### config.mk
export PLATFORM = asap7
export DESIGN_NAME = shift_sequencer
export DESIGN_NICKNAME = d
export VERILOG_FILES = /design/src/rtl/shift_sequencer_pkg.sv /design/src/rtl/shift_sequencer_nbitshifter.sv /design/src/rtl/shift_sequencer.sv
export SDC_FILE = /design/constraint.sdc
export NUM_CORES = 1
export LEC_CHECK = 0
export BUFFER_PORTS_ARGS = -buffer_cell BUFx2_ASAP7_75t_R
export CORE_MARGIN = 1.2
export CORE_UTILIZATION = 30
export CORNER = WC
export DETAILED_ROUTE_END_ITERATION = 8
export PLACE_DENSITY = 0.53
export SLEW_MARGIN = 40
export SYNTH_ARGS = -nofsm -noshare
export SYNTH_HDL_FRONTEND = slang
export SYNTH_SLANG_ARGS = --single-unit
### constraint.sdc
# times in ps, capacitances in fF
create_clock -name clk -period 544 [get_ports clk]
set_input_delay 81.6 -clock clk [delete_from_list [all_inputs] [get_ports clk]]
set_output_delay 81.6 -clock clk [all_outputs]
set_load 1 [all_outputs]
### src/rtl/shift_sequencer_pkg.sv
// shift_sequencer_pkg
//   Shared definitions for the multi-cycle shift sequencer and its
//   single-bit shifter stage: the 2-bit shifter control encoding and the
//   sequencer state encoding.
package shift_sequencer_pkg;

    // Control word applied to nBitShifter.c
    localparam logic [1:0] SH_LEFT  = 2'b00;  // shift left 1, LSB <- 0
    localparam logic [1:0] SH_PASS  = 2'b01;  // pass through
    localparam logic [1:0] SH_RIGHT = 2'b10;  // logical shift right 1, MSB <- 0
    localparam logic [1:0] SH_ZERO  = 2'b11;  // force all zeros

    typedef enum logic [1:0] {
        S_IDLE  = 2'b00,
        S_SHIFT = 2'b01,
        S_DONE  = 2'b10
    } state_t;

endpackage

### src/rtl/shift_sequencer_nbitshifter.sv
// nBitShifter
//   Combinational single-position shifter stage.
// Ports:
//   Fout  in  n  value to be shifted (the sequencer's working register)
//   c     in  2  control: 00 left, 01 pass, 10 logical right, 11 zero
//   F     out n  shifted result
module nBitShifter
    import shift_sequencer_pkg::*;
#(
    parameter int n = 4
) (
    input  logic [n-1:0] Fout,
    input  logic [1:0]   c,
    output logic [n-1:0] F
);

    always_comb begin
        F = '0;
        case (c)
            SH_LEFT:  F = {Fout[n-2:0], 1'b0};
            SH_PASS:  F = Fout;
            SH_RIGHT: F = {1'b0, Fout[n-1:1]};
            default:  F = '0;
        endcase
    end

endmodule

### src/rtl/shift_sequencer.sv
// shift_sequencer
//   Drives a single-bit shifter once per cycle, feeding its output back into
//   a working register until the requested shift amount is reached, then
//   presents the result on a registered port with a one-cycle done pulse.
// Ports:
//   clk         in  1   rising-edge clock
//   rst_n       in  1   asynchronous active-low reset
//   start       in  1   request, sampled only while idle
//   din         in  N   operand, captured on an accepted start
//   amt         in  AW  unsigned shift amount, captured with din
//   dir         in  1   0 = left, 1 = logical right, captured with din
//   busy        out 1   high while shifting or presenting the result
//   done        out 1   one-cycle pulse, dout valid in the same cycle
//   dout        out N   result register, held until the next done
//   shift_ctrl  out 2   control currently applied to the shifter
module shift_sequencer
    import shift_sequencer_pkg::*;
#(
    parameter int N  = 4,
    parameter int AW = 3
) (
    input  logic          clk,
    input  logic          rst_n,
    input  logic          start,
    input  logic [N-1:0]  din,
    input  logic [AW-1:0] amt,
    input  logic          dir,
    output logic          busy,
    output logic          done,
    output logic [N-1:0]  dout,
    output logic [1:0]    shift_ctrl
);

    state_t        state;
    state_t        state_next;
    logic [N-1:0]  work;
    logic [N-1:0]  work_next;
    logic [N-1:0]  shifted;
    logic [AW-1:0] cnt;
    logic          shift_right;
    logic          zfill;
    logic          accept;

    assign accept = (state == S_IDLE) && start;

    nBitShifter #(
        .n (N)
    ) u_shifter (
        .Fout (work),
        .c    (shift_ctrl),
        .F    (shifted)
    );

    // The shifter output is the next working value, except on the accept
    // edge where the operand is loaded instead.
    assign work_next = accept ? din : shifted;

    // State register
    always_ff @(posedge clk or negedge rst_n) begin
        if (!rst_n) begin
            state <= S_IDLE;
        end else begin
            state <= state_next;
        end
    end

    // Next-state and shifter control decode; control depends only on
    // registered state so there is no input-to-output path.
    always_comb begin
        state_next = state;
        shift_ctrl = SH_PASS;
        case (state)
            S_IDLE: begin
                if (start) begin
                    state_next = (amt == '0) ? S_DONE : S_SHIFT;
                end
            end
            S_SHIFT: begin
                if (zfill) begin
                    shift_ctrl = SH_ZERO;
                end else begin
                    shift_ctrl = shift_right ? SH_RIGHT : SH_LEFT;
                end
                if (zfill || (cnt == AW'(1))) begin
                    state_next = S_DONE;
                end
            end
            S_DONE: begin
                state_next = S_IDLE;
            end
            default: begin
                state_next = S_IDLE;
            end
        endcase
    end

    // Working register, counter, captured controls and result register
    always_ff @(posedge clk or negedge rst_n) begin
        if (!rst_n) begin
            work        <= '0;
            cnt         <= '0;
            shift_right <= 1'b0;
            zfill       <= 1'b0;
            dout        <= '0;
        end else begin
            work <= work_next;
            if (accept) begin
                cnt         <= amt;
                shift_right <= dir;
                // Any shift of N or more positions clears the operand, so it
                // is done in one zeroing step instead of amt shifts.
                zfill       <= (32'(amt) >= N);
            end else if ((state == S_SHIFT) && !zfill) begin
                cnt <= cnt - AW'(1);
            end
            // work is overwritten on this same edge, so capture the value it
            // is about to take (the final shift result, or din when amt==0).
            if (state_next == S_DONE) begin
                dout <= work_next;
            end
        end
    end

    assign busy = (state != S_IDLE);
    assign done = (state == S_DONE);

endmodule

### asap7_excerpts/config.mk
# Excerpt of asap7/config.mk
# The design's config.mk overrides what is set with ?=.
export DONT_USE_CELLS          = *x1p*_ASAP7* *xp*_ASAP7*
export DONT_USE_CELLS          += SDF* ICG*
export IO_PLACER_H             ?= M4
export IO_PLACER_V             ?= M5
export PLACE_DENSITY ?= 0.60
export MIN_ROUTING_LAYER       ?= M2
export MIN_CLK_ROUTING_LAYER   ?= M4
export MAX_ROUTING_LAYER       ?= M7
### asap7_excerpts/tech.lef
# Excerpt of asap7/lef/asap7_tech_1x_201209.lef
LAYER M2
  TYPE ROUTING ;
  DIRECTION HORIZONTAL ;
  WIDTH 0.018 ;
  PITCH 0.045 0.036 ;
END M2
LAYER M3
  TYPE ROUTING ;
  DIRECTION VERTICAL ;
  PITCH 0.036 ;
  WIDTH 0.018 ;
END M3
LAYER M4
  TYPE ROUTING ;
  DIRECTION HORIZONTAL ;
  PITCH 0.048 ;
  WIDTH 0.024 ;
END M4
LAYER M5
  TYPE ROUTING ;
  DIRECTION VERTICAL ;
  PITCH 0.048 ;
  WIDTH 0.024 ;
END M5
LAYER M6
  TYPE ROUTING ;
  DIRECTION HORIZONTAL ;
  PITCH 0.064 ;
  WIDTH 0.032 ;
END M6
LAYER M7
  TYPE ROUTING ;
  DIRECTION VERTICAL ;
  PITCH 0.064 ;
  WIDTH 0.032 ;
  TYPE ROUTING ;
  DIRECTION VERTICAL ;
END M7
# Excerpt of asap7/lef/asap7sc7p5t_28_R_1x_220121a.lef
SITE asap7sc7p5t
  CLASS CORE ;
  SIZE 0.054 BY 0.270 ;
END asap7sc7p5t
### asap7_excerpts/setRC.tcl
# Excerpt of asap7/setRC.tcl
# Resistance in kohm and capacitance in fF, per um of wire. Final timing uses extracted values instead.
set_layer_rc -layer M2 -resistance 4.62311E-02 -capacitance 1.84542E-01
set_layer_rc -layer M3 -resistance 3.63251E-02 -capacitance 1.53955E-01
set_layer_rc -layer M4 -resistance 2.03083E-02 -capacitance 1.89434E-01
set_layer_rc -layer M5 -resistance 1.93005E-02 -capacitance 1.71593E-01
set_layer_rc -layer M6 -resistance 1.18619E-02 -capacitance 1.76146E-01
set_layer_rc -layer M7 -resistance 1.25311E-02 -capacitance 1.47030E-01
set_wire_rc -signal -resistance 3.23151E-02 -capacitance 1.73323E-01
set_wire_rc -clock -resistance 5.13971E-02 -capacitance 1.44549E-01
### asap7_excerpts/cells.lib
/* Excerpt of the cell library that the flow read, with its values unchanged. It holds, for a
   selection of cell families, the type with the most instances after synthesis (run 1). Some cells
   of the worst setup path after synthesis (run 1) are included. Delay tables are given for some
   arcs of that path. Further tables are examples, with their first few index points only. All files
   have the units and conditions of the first. Other cells, attributes and tables are omitted. */
/* asap7/lib/NLDM/asap7sc7p5t_INVBUF_RVT_SS_nldm_220122.lib.gz */
library (asap7sc7p5t_INVBUF_RVT_SS_nldm_211120) {
  delay_model : table_lookup;
  capacitive_load_unit (1,ff);
  leakage_power_unit : "1pW";
  time_unit : "1ps";
  voltage_unit : "1V";
  nom_temperature : 100;
  nom_voltage : 0.63;
  operating_conditions (PVT_0P63V_100C) {
    process : 1;
    temperature : 100;
    voltage : 0.63;
  }
  lu_table_template (delay_template_7x7_x1) {
    variable_1 : input_net_transition;
    variable_2 : total_output_net_capacitance;
  }
  cell (BUFx3_ASAP7_75t_R) {
    area : 0.08748;
    pin (Y) {
      direction : output;
      function : "A";
      max_capacitance : 92.16;
      timing () {
        related_pin : "A";
        timing_sense : positive_unate;
        timing_type : combinational;
        cell_rise (delay_template_7x7_x1) {
          index_1 ("5, 10, 20, 40, 80, 160, 320");
          index_2 ("1.44, 2.88, 5.76, 11.52, 23.04, 46.08, 92.16");
          values ( \
            "21.6123, 25.3873, 32.0785, 44.7256, 69.5331, 118.873, 217.384", \
            "23.3848, 27.1437, 33.8478, 46.5008, 71.3093, 120.657, 219.173", \
            "27.1431, 30.8771, 37.5719, 50.2205, 75.0318, 124.384, 222.905", \
            "33.8486, 37.6256, 44.2903, 56.9299, 81.7746, 131.14, 229.669", \
            "43.5504, 47.4832, 54.324, 67.0602, 91.8163, 141.166, 239.709", \
            "57.0291, 61.3566, 68.4197, 81.1013, 105.991, 155.123, 253.688", \
            "75.1665, 80.082, 87.7301, 100.672, 125.284, 174.562, 273.628" \
          );
        }
      }
    }
    pin (A) {
      direction : input;
      capacitance : 0.587707;
      rise_capacitance : 0.587656;
      fall_capacitance : 0.587707;
    }
  }
  cell (INVx1_ASAP7_75t_R) {
    area : 0.04374;
    leakage_power () {
      value : 707.158;
    }
    pin (Y) {
      direction : output;
      function : "!A";
      max_capacitance : 46.08;
      timing () {
        related_pin : "A";
        timing_sense : negative_unate;
        timing_type : combinational;
        cell_rise (delay_template_7x7_x1) {
          index_1 ("5, 10, 20, 40, 80, 160, 320");
          index_2 ("0.72, 1.44, 2.88, 5.76, 11.52, 23.04, 46.08");
          values ( \
            "9.93603, 14.6233, 23.8787, 42.3144, 79.1168, 152.711, 299.817", \
            "11.7055, 16.4251, 25.6911, 44.1006, 80.8881, 154.471, 301.598", \
            "15.21, 20.0288, 29.3156, 47.7034, 84.4857, 158.116, 305.027", \
            "20.1677, 26.8262, 36.9058, 55.3468, 92.0173, 165.379, 312.396", \
            "26.7299, 36.0015, 49.924, 70.5385, 107.323, 180.453, 327.172", \
            "35.0102, 47.861, 67.3146, 96.2208, 137.845, 211.234, 357.597", \
            "45.5214, 63.2034, 89.6068, 130.32, 188.379, 272.288, 419.513" \
          );
        }
      }
    }
    pin (A) {
      direction : input;
      capacitance : 0.578766;
      rise_capacitance : 0.578766;
      fall_capacitance : 0.578112;
    }
  }
}
/* asap7/lib/NLDM/asap7sc7p5t_SEQ_RVT_SS_nldm_220123.lib */
library (asap7sc7p5t_SEQ_RVT_SS_nldm_220123) {
  lu_table_template (delay_template_7x7) {
    variable_1 : input_net_transition;
    variable_2 : total_output_net_capacitance;
  }
  power_lut_template (passive_power_template_7x1) {
    variable_1 : input_transition_time;
  }
  cell (DFFASRHQNx1_ASAP7_75t_R) {
    area : 0.37908;
    leakage_power () {
      value : 4004.39;
    }
    pin (QN) {
      direction : output;
      function : "IQN";
      max_capacitance : 46.08;
      timing () {
        related_pin : "CLK";
        timing_sense : non_unate;
        timing_type : rising_edge;
        cell_fall (delay_template_7x7) {
          index_1 ("5, 10, 20, 40, 80, 160, 320");
          index_2 ("0.72, 1.44, 2.88, 5.76, 11.52, 23.04, 46.08");
          values ( \
            "80.3453, 89.6984, 103.894, 124.444, 157.11, 215.258, 327.35", \
            "82.1774, 91.5516, 105.75, 126.286, 158.988, 217.08, 329.112", \
            "85.879, 95.2297, 109.433, 129.978, 162.66, 220.817, 332.963", \
            "92.7843, 102.134, 116.347, 136.878, 169.595, 227.733, 339.94", \
            "103.8, 113.186, 127.4, 147.952, 180.674, 238.76, 350.848", \
            "119.48, 128.851, 143.06, 163.615, 196.357, 254.443, 366.515", \
            "141.763, 151.05, 165.217, 185.76, 218.484, 276.574, 388.898" \
          );
        }
      }
    }
    pin (CLK) {
      direction : input;
      capacitance : 0.433982;
      rise_capacitance : 0.433982;
      fall_capacitance : 0.433396;
      internal_power () {
        when : "(!D * !RESETN * !SETN * !QN)";
        rise_power (passive_power_template_7x1) {
          index_1 ("5, 10");
          values ( \
            "0.212268, 0.210696" \
          );
        }
      }
    }
    pin (D) {
      direction : input;
      capacitance : 0.527811;
      rise_capacitance : 0.527811;
      fall_capacitance : 0.521693;
    }
    pin (RESETN) {
      direction : input;
      capacitance : 0.704025;
      rise_capacitance : 0.704025;
      fall_capacitance : 0.701066;
    }
    pin (SETN) {
      direction : input;
      capacitance : 1.02641;
      rise_capacitance : 1.02641;
      fall_capacitance : 1.0259;
    }
    ff (IQN,IQNN) {
      clear : "!SETN";
      clocked_on : "CLK";
      next_state : "!D";
      preset : "!RESETN";
    }
  }
}
/* asap7/lib/NLDM/asap7sc7p5t_SIMPLE_RVT_SS_nldm_211120.lib.gz */
library (asap7sc7p5t_SIMPLE_RVT_SS_nldm_211120) {
  power_lut_template (power_template_7x7_x1) {
    variable_1 : input_transition_time;
    variable_2 : total_output_net_capacitance;
  }
  cell (AND5x1_ASAP7_75t_R) {
    area : 0.11664;
    leakage_power () {
      value : 1223.56;
    }
    pin (Y) {
      direction : output;
      function : "(A * B * C * D * E)";
      max_capacitance : 368.64;
      internal_power () {
        related_pin : "E";
        rise_power (power_template_7x7_x1) {
          index_1 ("5, 10, 20");
          index_2 ("5.76, 11.52");
          values ( \
            "0.120926, 0.122684", \
            "0.119926, 0.121682", \
            "0.118256, 0.120064" \
          );
        }
      }
    }
    pin (A) {
      direction : input;
      capacitance : 0.481024;
      rise_capacitance : 0.479277;
      fall_capacitance : 0.481024;
    }
    pin (B) {
      direction : input;
      capacitance : 0.433086;
      rise_capacitance : 0.433086;
      fall_capacitance : 0.423627;
    }
    pin (C) {
      direction : input;
      capacitance : 0.431762;
      rise_capacitance : 0.431762;
      fall_capacitance : 0.420615;
    }
    pin (D) {
      direction : input;
      capacitance : 0.431474;
      rise_capacitance : 0.431474;
      fall_capacitance : 0.420947;
    }
    pin (E) {
      direction : input;
      capacitance : 0.469494;
      rise_capacitance : 0.469494;
      fall_capacitance : 0.456673;
    }
  }
}
Use of the excerpt's cells after synthesis (run 1)
- cells by type (library cell ; count ; area (µm²)):
    DFFASRHQNx1 ; 15 ; 5.686
    INVx1 ; 15 ; 0.656
    AND5x1 ; 6 ; 0.700
    BUFx3 ; 3 ; 0.262
    types not in the excerpt (25) ; 54 ; 6.619
    all cells ; 93 ; 13.924

Cell delays on the worst setup path before layout (run 1)
Ideal clock, no wire load.
- path kind: register -> register
- clock arrival at the launching flip-flop: 0.0 ps
- arc by arc (library cell ; arc ; edges ; input slew (ps) ; load (fF) ; arc delay (ps) ; output arrival (ps)):
    DFFASRHQNx1 ; CLK -> QN ; rise -> fall ; 0.0 ; 4.48 ; 113.5 ; 113.5
    INVx1 ; A -> Y ; fall -> rise ; 75.1 ; 2.66 ; 46.2 ; 159.7
    AO21x1 ; B -> Y ; rise -> rise ; 56.1 ; 3.86 ; 54.7 ; 214.4
    AO21x1 ; A2 -> Y ; rise -> rise ; 60.6 ; 0.59 ; 37.7 ; 252.1
    BUFx3 ; A -> Y ; rise -> rise ; 17.0 ; 2.59 ; 29.0 ; 281.1
    AO21x2 ; A1 -> Y ; rise -> rise ; 18.9 ; 0.53 ; 29.2 ; 310.4
- arrival: 310.4 ps
- required time: 510.2 ps
- path slack: 199.8 ps

==> results of run 1 <==
[layer usage]
metal,vias to the layer above,part of all wire [%],GRT usage [%]
M7,-,0,0
M6,0,0,0
M5,0,3.2,1.67
M4,9,6.7,1.46
M3,44,48,8.12
M2,562,41,9.63
M1,382,-,-
[worst max-delay path, stage by stage, from the launching register on]
cell         delay, ps
DFFASRHQNx1        122
BUFx3               54
BUFx3               41
AND3x1              63
INVx1               29
BUFx2               36
[how the worst max path moves through the flow]
stage,startpoint,end,slack [ps]
floorplan,zfill,dout[0],200
finish,state[1],shift_ctrl[0],52
global route,state[1],shift_ctrl[0],33
CTS,state[1],shift_ctrl[0],52
detailed placement,state[1],dout[3],123
global placement,state[1],dout[3],137
[layout by cell type (no fill, tap or decap), types with 2 or more instances in the layout]
master | Yosys | routed
INVx1 | 15 | 15
AND5x1 | 6 | 6
AO21x2 | 4 | 4
AOI211x1 | 4 | 4
AND2x2 | 6 | 6
OA31x2 | 2 | 2
NAND2x1 | 2 | 2
AOI22x1 | 2 | 2
OR4x1 | 2 | 2
OR2x2 | 2 | 2
BUFx2 | 1 | 21
OA33x2 | 2 | 2
AND3x1 | 2 | 2
OR3x1 | 3 | 3
OA21x2 | 4 | 4
AO32x1 | 2 | 2
TIEHIx1 | 1 | 15
AO21x1 | 5 | 5
DFFASRHQNx1 | 15 | 15
BUFx3 | 3 | 4
[cell type report]
class / instances / area [um^2]
timing repair buffer: 22 / 1.66
sequential: 15 / 5.69
fill: 227 / 26.7
tie: 15 / 0.656
inverter: 16 / 0.802
tap: 48 / 1.40
multi-input combinational: 54 / 6.42
clock buffer: 4 / 0.423
[power breakdown]
group	switching, mW	internal (mW)	leakage, nW
Clock	0.00848	0.0104	7.07
Combinational	0.0483	0.0499	101
Sequential	0.0122	0.0450	35.5
Total	0.0690	0.105	144
[sequential cells by signal, summed over array words and instances, names as in the netlist]
register and cells:
dout 4, work 4, cnt 3, state 2, shift_right 1, zfill 1
[kinds of logic (layout without fill, tap and decap cells)]
| family | count (synthesis) | in the layout | share of synthesized area, % |
|---|---|---|---|
| flip-flops | 15 | 15 | 40.8 |
| other | 1 | 15 | 0.314 |
| AND/OR/NAND/NOR | 26 | 26 | 20.1 |
| AO/OA/AOI/OAI | 28 | 28 | 26.0 |
| buffers and inverters | 23 | 42 | 12.8 |
==> key figures, run 1 <==
Drt
  • DR WL/cell: 1.64 um
  • Final wirelength: 285 um
  • WL M3: 137 um
  • Vias: 997
  • Via density per instance: 5.73
  • Post-route DRC violation count: 0
  • 1st-pass router iterations: 2
  • M2 wire length: 118 um
  • DRT iter0 DRCs: 5
  • Routed Antenna Nets: 0
  • M4 routed WL: 19 um

CTS
  • Clock Latency Late Sink: 64 ps
  • Root Driver: BUFx2
  • CTS sink cnt: 15
  • CTS hold repair buffers: 0
  • CTS Buf Count: 3
  • Post-CTS Setup Bufs: 0
  • Clk slew on worst S/H paths: 45 ps
  • CTS tree: done
  • Clk buf depth: 2
  • H-tree levels: 1
  • Post-CTS Resized: 0

Place
  • Dpl hpwl: 229 um
  • Area post-placement: 16.4 um^2
  • Worst slack, placed: 123 ps
  • Placed Instances: 168
  • GP Congestion: 0.479
  • PortBufs: 18

Floorplan
  • Initial Utilization: 31.8%
  • Die Span Y: 9.21 um
  • Top Ports: 19
  • Die area: 84.9 um^2
  • Core area: 43.7 um^2
  • Die width: 9.21 um
  • FP Rows: 24

Synthesis
  • Share of flip-flops with an asynchronous set or reset: 100%
  • Netlist Area Pre-Place: 13.9 um^2
  • Top FF cell, synth: DFFASRHQNx1
  • Area leader, netlist: DFFASRHQNx1
  • Register bit total from synthesis: 15
  • Synth cell count leaders: DFFASRHQNx1 (15), INVx1 (15), AND2x2 (6), AND5x1 (6), AO21x1 (5)
  • Ranking of synthesized cells by area: DFFASRHQNx1 (41%), AND5x1 (5.0%), AOI211x1 (5.0%)
  • Synth top area share: 40.8%
  • Syn Inst Count: 93
  • Ys Warns: 1
  • Netlist cell types: 29
  • Seq/Total Area, Yosys: 40.8%
  • Syn Area/Cell: 0.150 um^2

Setup path
  • Reg2Reg Depth: 5
  • Worst Path Max Fanout: 6
  • Reg-to-reg startpoint: state[1]
  • CP Data Arrival Time: 411 ps
  • Setup crit end kind: output pin
  • WS Path Type: reg2out
  • Critical path launch point type: flip-flop
  • FF-to-FF End: dout[3]
  • Required time worst endpoint: 462 ps
  • Reg2Reg Setup Slack: 120 ps

Power
  • IR drop worst, VDD: 1.54 mV
  • Power Dens Cells: 10200 nW/um^2
  • Leak Pwr: 144 nW
  • Total power: 0.174 mW

Finish
  • N_diodes: 0
  • Area growth syn-to-layout: 22.4%
  • Post-route cell area: 17.0 um^2
  • Fraction of layout instances using a drive strength above 1: 41.3%
  • Final Util: 39.0%
  • Post-route insts no fill: 174
  • Final #Nets: 138

STA
  • Max Clock Freq: 2030 MHz
  • Unrepaired setup endpoints after global routing: false
  • Max-slew violations: 0
  • Final setup viols: 0
  • Setup Skew: 5.22 ps
  • Fin crit share: 90.5%
  • Hold WS: 19.3 ps
  • Final setup margin: 51.6 ps
  • Final Hold Viols: 0
  • Minimum clock period: 492 ps
  • Final setup TNS: 0 ps
  • Slew headroom: 66.7%
  • Worst Max-Slew Pin Slew: 107 ps

Global route
  • Global Route Usage Sum: 4.29%
  • First-pass GRT wire length: 462 um
  • Pin count of the biggest net entering global routing: 16
  • Vias in the first global route: 930
  • Total grt overflow: 0

Status
  • Status: complete, no violations

Flow run
  • Max-cap violations: 0

Hold path
  • Worst Hold Class: in2async
Note: power is estimated with default switching activity, not from simulation.
==> run 2, diff against run 1 <==
ABC_AREA = 1   (was not set)
==> run 2 against run 1 <==
Effect of this change:
- non-clock buffer count shrank 2
- via count down 2.8%
- clock power shrank 26%
- sequential cell count did not move
- sequential share of layout area fell by 2.3 points
- combinational power rose by 11%
- fmax rose by 7.5%
- register-to-register slack improved by 7 ps
- setup slack improved by 34 ps
- synthesized area rose by 6.8%
- critical path depth down 1
- largest cell class unchanged
- highest routed layer unchanged
==> key figures, run 2 <==
Status
  • Status: complete, no violations

Synthesis
  • Share of flip-flops with an asynchronous set or reset: 100% (unchanged)
  • Syn Area/Cell: 0.143 um^2 (-4.5%)
  • Top FF cell, synth: DFFASRHQNx1
  • Syn Inst Count: 104 (+12%)
  • Most instantiated library cell after synthesis: INVx1
  • Seq/Total Area, Yosys: 38.2% (-2.6 points)
  • Post-synthesis simple-gate area fraction: 31.0% (+11 points)
  • Main combinational cell family by area after synthesis: simple AND/OR/NAND/NOR gates
  • Ranking of synthesized cells by area: DFFASRHQNx1 (38%), OAI21x1 (6.3%), INVx1 (5.9%)
  • Register bit total from synthesis: 15 (unchanged)
  • Post-synthesis compound-gate area fraction: 17.9% (-8.0 points)
  • Area leader, netlist: DFFASRHQNx1
  • Synth cell count leaders: INVx1 (20), DFFASRHQNx1 (15), NOR2x1 (9)
  • XOR/XNOR share of the synthesized area: 2.16% (+2.2 points)
  • Ys Warns: 1 (unchanged)
  • Synth top area share: 38.2% (-2.6 points)
  • Netlist cell types: 26 (-10%)
  • Netlist Area Pre-Place: 14.9 um^2 (+6.8%)
  • Adder-cell share of the synthesized area: 0% (unchanged)

STA
  • Setup Skew: 5.31 ps (+0.0866 ps)
  • Unrepaired setup endpoints after global routing: false
  • Worst Max-Slew Pin Slew: 126 ps (+19.1 ps)
  • Max-slew violations: 0 (unchanged)
  • Fin crit share: 84.2% (-6.3 points)
  • Max Clock Freq: 2180 MHz (+7.5%)
  • Slew headroom: 60.7% (-6.0 points)
  • Final setup viols: 0 (unchanged)
  • Final Hold Viols: 0 (unchanged)
  • Final setup TNS: 0 ps (unchanged)
  • Minimum clock period: 458 ps (-34.4 ps)

Floorplan
  • Die width: 9.44 um (+2.5%)
  • Initial Utilization: 31.6% (-0.20 points)
  • Core area: 47.0 um^2 (+7.5%)
  • FP Rows: 25 (+4.2%)
  • Die area: 89.1 um^2 (+5.0%)
  • Die Span Y: 9.44 um (+2.5%)
  • Top Ports: 19 (unchanged)

Global route
  • Global Route Usage Sum: 4.01% (-0.28 points)
  • Vias in the first global route: 909 (-2.3%)
  • First-pass GRT wire length: 440 um (-4.8%)
  • Pin count of the biggest net entering global routing: 16 (unchanged)
  • Total grt overflow: 0 (unchanged)

Setup path
  • Reg2Reg Depth: 8 (+3)
  • Slowest cell on the critical path: DFFASRHQNx1
  • CP Data Arrival Time: 376 ps (-34 ps)
  • Reg2Reg Setup Slack: 127 ps (+7 ps)
  • Crit path cell chain: BUFx3 -> BUFx3 -> NAND3x2 -> BUFx2
  • FF-to-FF End: dout[2]
  • Setup crit end kind: output pin
  • Critical path launch point type: flip-flop
  • Worst Path Max Fanout: 10 (+4)
  • Reg-to-reg startpoint: state[1]
  • Slowest Stage Delay on Critical Path: 117 ps (-5 ps)
  • WS Path Type: reg2out
  • Required time worst endpoint: 462 ps (about the same)
  • Most common cell on crit path: BUFx3

CTS
  • CTS sink cnt: 15 (unchanged)
  • H-tree levels: 1 (unchanged)
  • Post-CTS Resized: 0 (unchanged)
  • Clk buf depth: 2 (unchanged)
  • Root Driver: BUFx2
  • Clock Latency Late Sink: 63 ps (about the same)
  • CTS hold repair buffers: 0 (unchanged)
  • CTS tree: done
  • CTS Buf Count: 3 (unchanged)
  • Clk slew on worst S/H paths: 43 ps (-2 ps)
  • Post-CTS Setup Bufs: 0 (unchanged)

Place
  • Placed Instances: 183 (+8.9%)
  • GP Congestion: 0.489 (+2.2%)
  • Dpl hpwl: 212 um (-7.2%)
  • PortBufs: 18 (unchanged)

Finish
  • Fraction of layout instances using a drive strength above 1: 27.3% (-14 points)
  • Final #Nets: 151 (+9.4%)
  • Commonest cells after routing, fill and taps aside: BUFx2 (22), INVx1 (20), DFFASRHQNx1 (15), TIEHIx1 (15), NOR2x1 (9)
  • Fill count: 247 (+8.8%)
  • N_diodes: 0 (unchanged)
  • Most common cell after layout, fill and taps aside: BUFx2
  • Area growth syn-to-layout: 23.1%
  • Post-route insts no fill: 189 (+8.6%)
  • Largest regs: dout (4), work (4), cnt (3)

Drt
  • 1st-pass router iterations: 3 (+1)
  • Final wirelength: 266 um (-6.7%)
  • DRT iter0 DRCs: 22 (+17)
  • Vias: 969 (-2.8%)
  • DR WL/cell: 1.41 um (-14%)
  • WL M3: 120 um (-12%)
  • Routed Antenna Nets: 0 (unchanged)
  • Via density per instance: 5.13 (-11%)
  • M2 wire length: 112 um (-5.1%)
  • M4 routed WL: 18 um (-5.3%)
  • Post-route DRC violation count: 0 (unchanged)

Power
  • Power Dens Cells: 10000 nW/um^2 (-2.0%)
  • Leak Pwr: 147 nW (+2.3%)
  • IR drop worst, VDD: 1.69 mV (+9.4%)
  • Total power: 0.184 mW (+5.3%)

Flow run
  • Max-cap violations: 0 (unchanged)

Hold path
  • Worst Hold Class: in2async
run 2: per-layer routing:
layer,vias to the layer above,GRT usage (%),part of all wire (%)
M1,382,-,-
M2,529,9.22,42
M3,44,7.18,45
M4,14,1.43,6.8
M5,0,1.91,5.6
M6,0,0,0
M7,-,0,0
run 2: stage by stage:
| step | worst slack (ps) | cell area (um^2) | util (%) | hold WS, ps |
|---|---|---|---|---|
| 4_1_cts | 75.1 | 18.1 | 38.6 | 23.0 |
| 2_1_floorplan | 181 | 15.5 | - | 53.4 |
| 6_report | 86.0 | 18.3 | 38.9 | 21.7 |
| 5_1_grt | 68.6 | 18.3 | 38.9 | 22.1 |
| 3_3_place_gp | 122 | 17.8 | 38.0 | 104 |
| 3_5_place_dp | 117 | 17.8 | 38.0 | 104 |
run 2: power breakdown:
part           leakage, nW  switching [mW]  internal, mW
logic                  107          0.0634        0.0457
clock network         3.77         0.00807       0.00581
registers             36.4          0.0146        0.0458
run 2: worst max-delay path by stage:
stage / depth (start not counted) / slack, ps / start / endpoint
global route: 3 / 69 / state[0] / shift_ctrl[0]
floorplan: 6 / 181 / state[0] / dout[1]
CTS: 2 / 75 / state[1] / shift_ctrl[0]
finish: 4 / 86 / state[1] / shift_ctrl[0]
detailed placement: 6 / 117 / state[1] / dout[2]
global placement: 6 / 122 / state[1] / dout[1]
run 2: cell families after synthesis:
group                     after synthesis
DFF                                    15
xor gates and xnor gates                2
AOI/OAI and AO/OA                      22
buffers and inverters                  26
and+or+nand+nor                        38
other                                   1
run 2: layout make-up:
cell class              count  area (um^2)  area share, %
inverters                  23         1.14           6.21
clock buffers               4        0.292           1.59
repair buffers             20         1.49           8.12
tie cells                  15        0.656           3.58
multi-input cells          62         7.60           41.5
flip-flops and latches     15         5.69           31.1
well taps                  50         1.46           7.96
run 2: critical path: cells and delay by family, from the launching register on:
family        cells  cell delay (ps)
buf+inv           3              138
flops             1              117
simple gates      1               56
==> run 3, diff against run 2 <==
PLACE_DENSITY = 0.54   (was 0.53)
clock period = 370 ps   (was 544 ps; I/O delays follow)
==> run 3 against run 2 <==
Effect of this change:
- hold slack worse by 3.1 ps
- sequential share of layout area decreased by 1.6 points
- first-iteration DRC count rose by 23%
- largest cell class unchanged
- sequential cell count did not move
- non-clock buffer count grew 12
- critical path depth unchanged
- clock power is 44% higher
- design area up 5.3%
- clock skew hardly changed
- utilization grew 2.0 points
==> key figures, run 3 (same netlist as run 2, synthesis figures left out) <==
Floorplan
  • Die width: 9.44 um (unchanged)
  • Die area: 89.1 um^2 (unchanged)
  • Initial Utilization: 31.6% (unchanged)
  • Core area: 47.0 um^2 (unchanged)
  • Die Span Y: 9.44 um (unchanged)
  • Top Ports: 19 (unchanged)
  • FP Rows: 25 (unchanged)

STA
  • Fin crit share: 97.9%
  • Minimum clock period: 362 ps
  • Worst Max-Slew Pin Slew: 103 ps (-22.2 ps)
  • Final Hold Viols: 0 (unchanged)
  • Final setup margin: 7.69 ps (-78.3 ps)
  • Unrepaired setup endpoints after global routing: true
  • Max Clock Freq: 2760 MHz
  • Setup Skew: 5.27 ps (-0.0391 ps)
  • Final setup viols: 0 (unchanged)
  • Slew headroom: 67.7% (+7.0 points)
  • Max-slew violations: 0 (unchanged)

Power
  • Power Dens Cells: 14900 nW/um^2 (+49%)
  • Switching share of power: 45.8% (-1.1 points)
  • Logic gate share of total power: 65.1% (+5.6 points)
  • Leak Pwr: 162 nW (+9.8%)
  • IR drop worst, VDD: 2.60 mV (+54%)
  • Sequential share of power: 27.9% (-5.0 points)
  • Net Sw Power: 0.132 mW (+53%)
  • Clk pwr share: 7.0% (-0.6 points)
  • Int Power: 0.156 mW (+60%)

Setup path
  • Critical path launch point type: flip-flop
  • Setup crit end kind: output pin
  • Required time worst endpoint: 315 ps (-148 ps)
  • Worst Path Max Fanout: 7 (-3)
  • WS Path Type: reg2out
  • CP Data Arrival Time: 307 ps (-70 ps)

Drt
  • DRT iter0 DRCs: 27 (+23%)
  • Routed Antenna Nets: 0 (unchanged)
  • Final wirelength: 278 um (+4.5%)
  • Via density per instance: 5.04 (-1.6%)
  • Vias: 1014 (+4.6%)
  • 1st-pass router iterations: 2 (-1)
  • DR WL/cell: 1.38 um (-1.7%)
  • Post-route DRC violation count: 0 (unchanged)

Finish
  • Post-route insts no fill: 201 (+6.3%)
  • Commonest cells after routing, fill and taps aside: BUFx2 (33), INVx1 (20), DFFASRHQNx1 (15), TIEHIx1 (15), NOR2x1 (9)
  • Most common cell after layout, fill and taps aside: BUFx2
  • N_diodes: 0 (unchanged)
  • Fill count: 264 (+6.9%)
  • Fraction of layout instances using a drive strength above 1: 33.1% (+5.8 points)
  • Area growth syn-to-layout: 29.6%
  • Final #Nets: 163 (+7.9%)
  • Largest regs: dout (4), work (4), cnt (3)

Global route
  • Global Route Usage Sum: 4.10% (+0.087 points)
  • Vias in the first global route: 1000 (+10%)
  • First-pass GRT wire length: 459 um (+4.3%)
  • Total grt overflow: 0 (unchanged)
  • Pin count of the biggest net entering global routing: 16 (unchanged)

Flow run
  • Max-cap violations: 0 (unchanged)

CTS
  • H-tree levels: 1 (unchanged)
  • Clk buf depth: 2 (unchanged)
  • CTS sink cnt: 15 (unchanged)
  • Clk slew on worst S/H paths: 41 ps (about the same)
  • CTS tree: done
  • CTS Buf Count: 3 (unchanged)
  • Root Driver: BUFx2
  • Clock Latency Late Sink: 63 ps (about the same)

Place
  • Dpl hpwl: 229 um (+7.6%)
  • GP Congestion: 0.511 (+4.5%)
  • Worst slack, placed: 27.2 ps (-89.4 ps)
  • PortBufs: 18 (unchanged)
  • Placed Instances: 190 (+3.8%)

Status
  • Status: complete, no violations

Hold path
  • Worst Hold Class: in2async
## run 3: layout make-up
| type | instances | area [um^2] | area share [%] |
|---|---|---|---|
| sequential | 15 | 5.69 | 29.5 |
| inverter | 23 | 1.15 | 5.98 |
| timing repair buffer | 32 | 2.43 | 12.6 |
| tie | 15 | 0.656 | 3.40 |
| multi-input combinational | 62 | 7.60 | 39.4 |
| tap | 50 | 1.46 | 7.56 |
| clock buffer | 4 | 0.292 | 1.51 |
## run 3: worst paths after layout
check                      startpoint  slack, ps  cells after the start          end
setup / recovery             state[1]          8                      4         busy
hold / removal                  rst_n         19                      2       cnt[2]
setup reg to reg             state[1]         27                      7      dout[1]
hold reg to reg               dout[1]        104                      3      dout[1]
max in group asynchronous       rst_n        320                      2       cnt[1]
min in group clk                  dir         20                      2  shift_right
## run 3: power by group through the flow
stage / Sequential (mW) / Combinational, mW / Clock [mW]
floorplan: 0.0830 / 0.146 / 0
global placement: 0.0838 / 0.176 / 0
detailed placement: 0.0838 / 0.177 / 0
CTS: 0.0804 / 0.185 / 0.0205
global route: 0.0818 / 0.199 / 0.0220
finish: 0.0804 / 0.188 / 0.0200
## run 3: layer usage
layer | vias to the layer above | global-route usage, % | wire length, um
M1 | 405 | - | -
M3 | 37 | 8.07 | 129
M6 | 0 | 0 | 0
M7 | - | 0 | 0
M5 | 0 | 2.39 | 16
M2 | 559 | 8.66 | 115
M4 | 13 | 0.920 | 16
## run 3: per-stage QoR
step	instance area, um^2	power, mW	utilization (%)	TNS, ps	hold WS (ps)
4_1_cts	19.0	0.286	40.5	0	18.0
2_1_floorplan	15.5	0.229	-	0	27.3
3_5_place_dp	18.4	0.261	39.2	0	75.1
3_3_place_gp	18.4	0.259	39.2	0	75.7
5_1_grt	19.3	0.303	41.0	-8.36	15.7
6_report	19.3	0.288	41.0	0	18.6
## run 3: what timing repair did
action | in CTS | in global routing
gates resized for setup | 1 | 1
setup endpoints to repair | 2 | 3
pin swaps | 0 | 1
endpoints found under the hold margin | 15 | 0
setup buffers | 3 | 3
hold buffers | 1 | 0
## run 3: worst max-delay path, stage by stage (launching register included)
cell and delay (ps):
DFFASRHQNx1 105, BUFx6f 46, NAND2x2 21, BUFx2 39, BUFx2 33
